<file path="config.mk">
export PLATFORM = asap7
export DESIGN_NAME = r2r_dac_sequencer
export DESIGN_NICKNAME = d
export VERILOG_FILES = /design/src/rtl/r2r_dac_sequencer.sv
export SDC_FILE = /design/constraint.sdc
export NUM_CORES = 1
export LEC_CHECK = 0
export CAP_MARGIN = 20
export CORE_AREA = 2 2 14.4 14.6
export CORNER = TC
export CTS_CLUSTER_SIZE = 24
export DETAILED_ROUTE_END_ITERATION = 7
export DIE_AREA = 0 0 16.4 16.6
export DONT_BUFFER_PORTS = 1
export SYNTH_ARGS = -nofsm -noshare
export SYNTH_HDL_FRONTEND = slang
export SYNTH_SLANG_ARGS = --single-unit
</file>
<file path="constraint.sdc">
# times in ps, capacitances in fF
create_clock -name clk -period 850 [get_ports clk]
set_clock_uncertainty 15 [all_clocks]
set_input_delay 170 -clock clk [delete_from_list [all_inputs] [get_ports clk]]
set_output_delay 170 -clock clk [all_outputs]
set_load 5 [all_outputs]
</file>
<file path="src/rtl/r2r_dac_sequencer.sv">
// Sample-rate divider and waveform/stream source driving an 8-bit R2R DAC.
// Optional feature: define R2R_SEQ_SYNC_EN to add the wave_sync wrap/turn pulse output.
module r2r_dac_sequencer #(
    parameter int unsigned DEFAULT_DIV  = 9,
    parameter int unsigned DEFAULT_STEP = 1,
    parameter logic [7:0]  IDLE_CODE    = 8'h80
) (
    input  logic       clk,
    input  logic       rst,
    input  logic       cfg_we,
    input  logic [1:0] cfg_addr,
    input  logic [7:0] cfg_data,
    input  logic [7:0] s_data,
    input  logic       s_valid,
    output logic       s_ready,
    output logic       sample_tick,
    output logic       underrun,
`ifdef R2R_SEQ_SYNC_EN
    output logic       wave_sync,
`endif
    output logic [7:0] r2r_out
);

    typedef enum logic [2:0] {
        ModeOff    = 3'd0,
        ModeRamp   = 3'd1,
        ModeTri    = 3'd2,
        ModeSquare = 3'd3,
        ModeStream = 3'd4
    } mode_e;

    localparam logic [7:0] DivRst  = 8'(DEFAULT_DIV);
    localparam logic [7:0] StepRst = 8'(DEFAULT_STEP);

    logic [7:0] div_q, cnt_q, step_q, phase_q, buf_q;
    logic       dir_q;      // 0 = up, 1 = down (TRI only)
    logic       buf_full_q;
    mode_e      mode_q;

    logic [7:0] step_eff;
    logic [8:0] phase_sum;
    logic [7:0] phase_diff;
    logic       tri_top, tri_bottom;
    logic [7:0] phase_nxt;
    logic       dir_nxt;
    logic       accept;
    mode_e      mode_wr;

    assign sample_tick = (cnt_q == 8'd0);
    assign s_ready     = (mode_q == ModeStream) && (!buf_full_q || sample_tick);
    assign accept      = s_valid && s_ready;
    assign underrun    = sample_tick && (mode_q == ModeStream) && !buf_full_q;
    assign mode_wr     = (cfg_data[2:0] > 3'd4) ? ModeOff : mode_e'(cfg_data[2:0]);

    always_comb begin
        step_eff   = (step_q == 8'd0) ? 8'd1 : step_q;
        phase_sum  = {1'b0, phase_q} + {1'b0, step_eff};
        phase_diff = phase_q - step_eff;
        tri_top    = phase_sum[8];
        tri_bottom = (phase_q < step_eff);
        phase_nxt  = phase_q;
        dir_nxt    = dir_q;
        case (mode_q)
            ModeRamp, ModeSquare: phase_nxt = phase_sum[7:0];
            ModeTri: begin
                if (!dir_q) begin
                    if (tri_top) begin
                        phase_nxt = 8'hFF;
                        dir_nxt   = 1'b1;
                    end else begin
                        phase_nxt = phase_sum[7:0];
                    end
                end else if (tri_bottom) begin
                    phase_nxt = 8'h00;
                    dir_nxt   = 1'b0;
                end else begin
                    phase_nxt = phase_diff;
                end
            end
            default: ;
        endcase
    end

`ifdef R2R_SEQ_SYNC_EN
    // Wrap carry for RAMP/SQUARE, bottom turn for TRI, a real sample emitted for STREAM.
    assign wave_sync = sample_tick &&
        ((((mode_q == ModeRamp) || (mode_q == ModeSquare)) && phase_sum[8]) ||
         ((mode_q == ModeTri) && dir_q && tri_bottom) ||
         ((mode_q == ModeStream) && buf_full_q));
`endif

    always_ff @(posedge clk or posedge rst) begin
        if (rst) begin
            div_q      <= DivRst;
            cnt_q      <= DivRst;
            step_q     <= StepRst;
            phase_q    <= 8'd0;
            dir_q      <= 1'b0;
            buf_q      <= 8'd0;
            buf_full_q <= 1'b0;
            mode_q     <= ModeOff;
            r2r_out    <= IDLE_CODE;
        end else begin
            cnt_q <= sample_tick ? div_q : cnt_q - 8'd1;

            if (sample_tick) begin
                phase_q <= phase_nxt;
                dir_q   <= dir_nxt;
                case (mode_q)
                    ModeRamp, ModeTri: r2r_out <= phase_nxt;
                    ModeSquare:        r2r_out <= phase_nxt[7] ? 8'hFF : 8'h00;
                    ModeStream:        if (buf_full_q) r2r_out <= buf_q;
                    default: ;
                endcase
            end
            if (mode_q == ModeOff) r2r_out <= IDLE_CODE;

            // A same-cycle accept refills the slot the tick just drained.
            if (accept) begin
                buf_q      <= s_data;
                buf_full_q <= 1'b1;
            end else if (sample_tick && buf_full_q) begin
                buf_full_q <= 1'b0;
            end

            // Config writes come last so they win over tick updates.
            if (cfg_we) begin
                case (cfg_addr)
                    2'd0: begin
                        div_q <= cfg_data;
                        cnt_q <= cfg_data;
                    end
                    2'd1: begin
                        mode_q     <= mode_wr;
                        phase_q    <= 8'd0;
                        dir_q      <= 1'b0;
                        cnt_q      <= div_q;
                        buf_full_q <= 1'b0;
                        if (mode_wr == ModeOff) r2r_out <= IDLE_CODE;
                    end
                    2'd2: step_q <= cfg_data;
                    default: begin
                        phase_q <= cfg_data;
                        dir_q   <= 1'b0;
                    end
                endcase
            end
        end
    end

endmodule

</file>
==> flow_summary.json <==
{
  "synth_area_per_cell_sq_um": 0.135,
  "cts_resized": 0,
  "ctsLongestPathBuffers": 2,
  "ys_ff_latch": 53,
  "synth-async-reset-ratio": 1.00,
  "drv_cap": 0,
  "tns_ps": 0,
  "synth_area_leaders": "DFFASRHQNx1 (34%), OA21x2 (8.9%), NAND2x1 (8.1%)",
  "die-area_sq_um": 272,
  "worstPathArrival_ps": 366,
  "antenna_cells": 0,
  "viasPerCell": 7.44,
  "setup_violations": 0,
  "grt_pass1_wl_mm": 2.05,
  "finalWirelength_mm": 1.33,
  "ant_nets": 0,
  "worst-setup-path-type": "reg -> out",
  "drtIter0Drc": 135,
  "drc": 0,
  "start_util": 0.390,
  "timing.rr.end": "phase_q[4]",
  "critical_path_peak_fanout": 13,
  "numCtsBuffers": 5,
  "outcome": "complete, no violations",
  "min-delay-start": "div_q[3]",
  "grt_max_degree": 54,
  "end_kind": "primary output",
  "critPathRequiredTime_ps": 665,
  "firstDrtPassIters": 4,
  "core_region_area_sq_um": 153,
  "holdBufCountCts": 0,
  "slew_headroom": 0.453,
  "worst_slack_ps": 299,
  "grt-ovfl-total": 0,
  "hold_slack_ps": 51.1,
  "grt_pass1_vias": 3873,
  "timing.final.crit_share": 0.648,
  "root_buffer": "BUFx4",
  "area_growth_pct": 6.38,
  "fp.dieH_um": 16.6,
  "hold_violations": 0,
  "num_rows": 46,
  "yosysSeqAreaShare": 0.337,
  "io_pins": 33,
  "final_nets": 503,
  "dpl.hpwl_mm": 1.04,
  "die_x_um": 16.4,
  "critPathLaunchType": "flop",
  "cp-startpoint": "cnt_q[0]",
  "cts_setup_buffers": 0,
  "synth_area_sq_um": 59.6,
  "ys_types": 50,
  "multi_input_area_sq_um": 35.3,
  "rr_worst_depth": 12,
  "drv_slew": 0,
  "cts.htree.levels": 2,
  "report.power.total_uw": 303,
  "synth_ff_type": "DFFASRHQNx1",
  "min_period_ps": 551,
  "worstMarginPinSlew_ps": 175,
  "clock_latency_ps": 61,
  "grt_usage": 0.0587,
  "fill_cells": 774,
  "whs_endpoint": "div_q[3]",
  "rr_startpoint": "step_q[3]",
  "drive_gt1_frac": 0.300,
  "clock_sinks": 53,
  "pre_cts_ws_ps": 338,
  "wl_m4_um": 114,
  "hp-class": "reg -> reg",
  "vias": 4257,
  "fmax_mhz": 1820,
  "synth_top_area_frac": 0.337,
  "clkTransAtPathRegs_ps": 33,
  "gp_congestion": 0.586,
  "drt-m2-wl_um": 500,
  "p_per_area_nw_per_um2": 4780,
  "rsz0062_at_grt": "no",
  "wl_m3_um": 686,
  "cts_tree": "built",
  "vdd_drop_max_mv": 1.20,
  "io_buffers": 0,
  "yosysWarnings": 1,
  "r2r_slack_ps": 333,
  "regArea_sq_um": 20.1,
  "yosys.area.top_type": "DFFASRHQNx1",
  "hold_depth": 2,
  "cellLeakagePower_uw": 0.0423,
  "post_drt_wl_per_cell_um": 2.33,
  "syn_inst": 440
}
-- per-stage QoR --
step,instances,area (sq um),util
6_report,572,63.4,0.415
5_1_grt,572,63.4,0.415
4_1_cts,572,63.4,0.415
3_5_place_dp,564,62.6,0.409
3_3_place_gp,564,62.6,0.409
2_1_floorplan,492,61.9,-
-- cell families after synthesis --
logic type,Yosys count,share of synthesized area
AOI/OAI and AO/OA,153,0.307
xor gates and xnor gates,17,0.0460
adders and majority gates,9,0.0223
buffers and inverters,66,0.0695
DFF,53,0.337
other,1,0.000734
and+or+nand+nor,141,0.218
-- synth_stat cells, drive strengths merged, types with 9 or more instances --
cell and count:
OR3 13, AND3 22, BUF 21, XNOR2 12, OA21 52, AO21 28, NOR2 14, AND2 14
NAND2 56, AOI21 15, DFFASRHQN 53, OA211 12, INV 45, AO221 9, OR2 9
-- worst max-delay path, stage by stage (launching register included) --
cell         delay, ps
DFFASRHQNx1         77
AND3x1              41
AND2x2              31
AND3x4              33
AND3x2              64
AND3x1              54
-- cell type report --
| cell class | count | area share |
|---|---|---|
| tie | 53 | 0.0366 |
| clock inverter | 1 | 0.00115 |
| clock buffer | 7 | 0.0120 |
| tap | 92 | 0.0423 |
| timing repair buffer | 1 | 0.00138 |
| inverter | 45 | 0.0326 |
| multi-input combinational | 320 | 0.557 |
| sequential | 53 | 0.317 |
-- power by group --
group / switching [uW] / leakage (uW) / internal (uW)
logic: 74.3 / 0.0322 / 75.8
clock network: 24.2 / 0.000981 / 16.3
registers: 25.6 / 0.00920 / 86.6
-- layout by cell type, fill, tap and decap left out, types with 8 or more instances in the layout --
cell type	n
AO221x1	8
INVx1	39
OA211x2	12
OR2x2	9
AOI21x1	15
TIEHIx1	53
NOR2x1	13
AO21x1	28
XNOR2x2	11
NAND2x1	55
OA21x2	52
AND2x2	14
AND3x1	20
OR3x1	12
DFFASRHQNx1	53
-- layer usage --
metal / share of wire / GRT usage
M7: 0 / 0
M6: 0 / 0
M5: 0.023 / 0.0129
M4: 0.086 / 0.0173
M3: 0.52 / 0.124
M2: 0.38 / 0.128
-- worst max-delay path by stage --
stage,cells after the start,endpoint
floorplan,12,r2r_out[4]
global placement,12,r2r_out[4]
detailed placement,12,phase_q[4]
CTS,5,underrun
global route,5,underrun
finish,5,underrun
-- flip-flops by register name (all words and copies together), names as in the netlist --
signal / count
buf_q: 8
r2r_out: 8
mode_q: 3
cnt_q: 8
div_q: 8
phase_q: 8
dir_q: 1
step_q: 8
buf_full_q: 1
No activity file was read; power rests on OpenSTA's default activity.
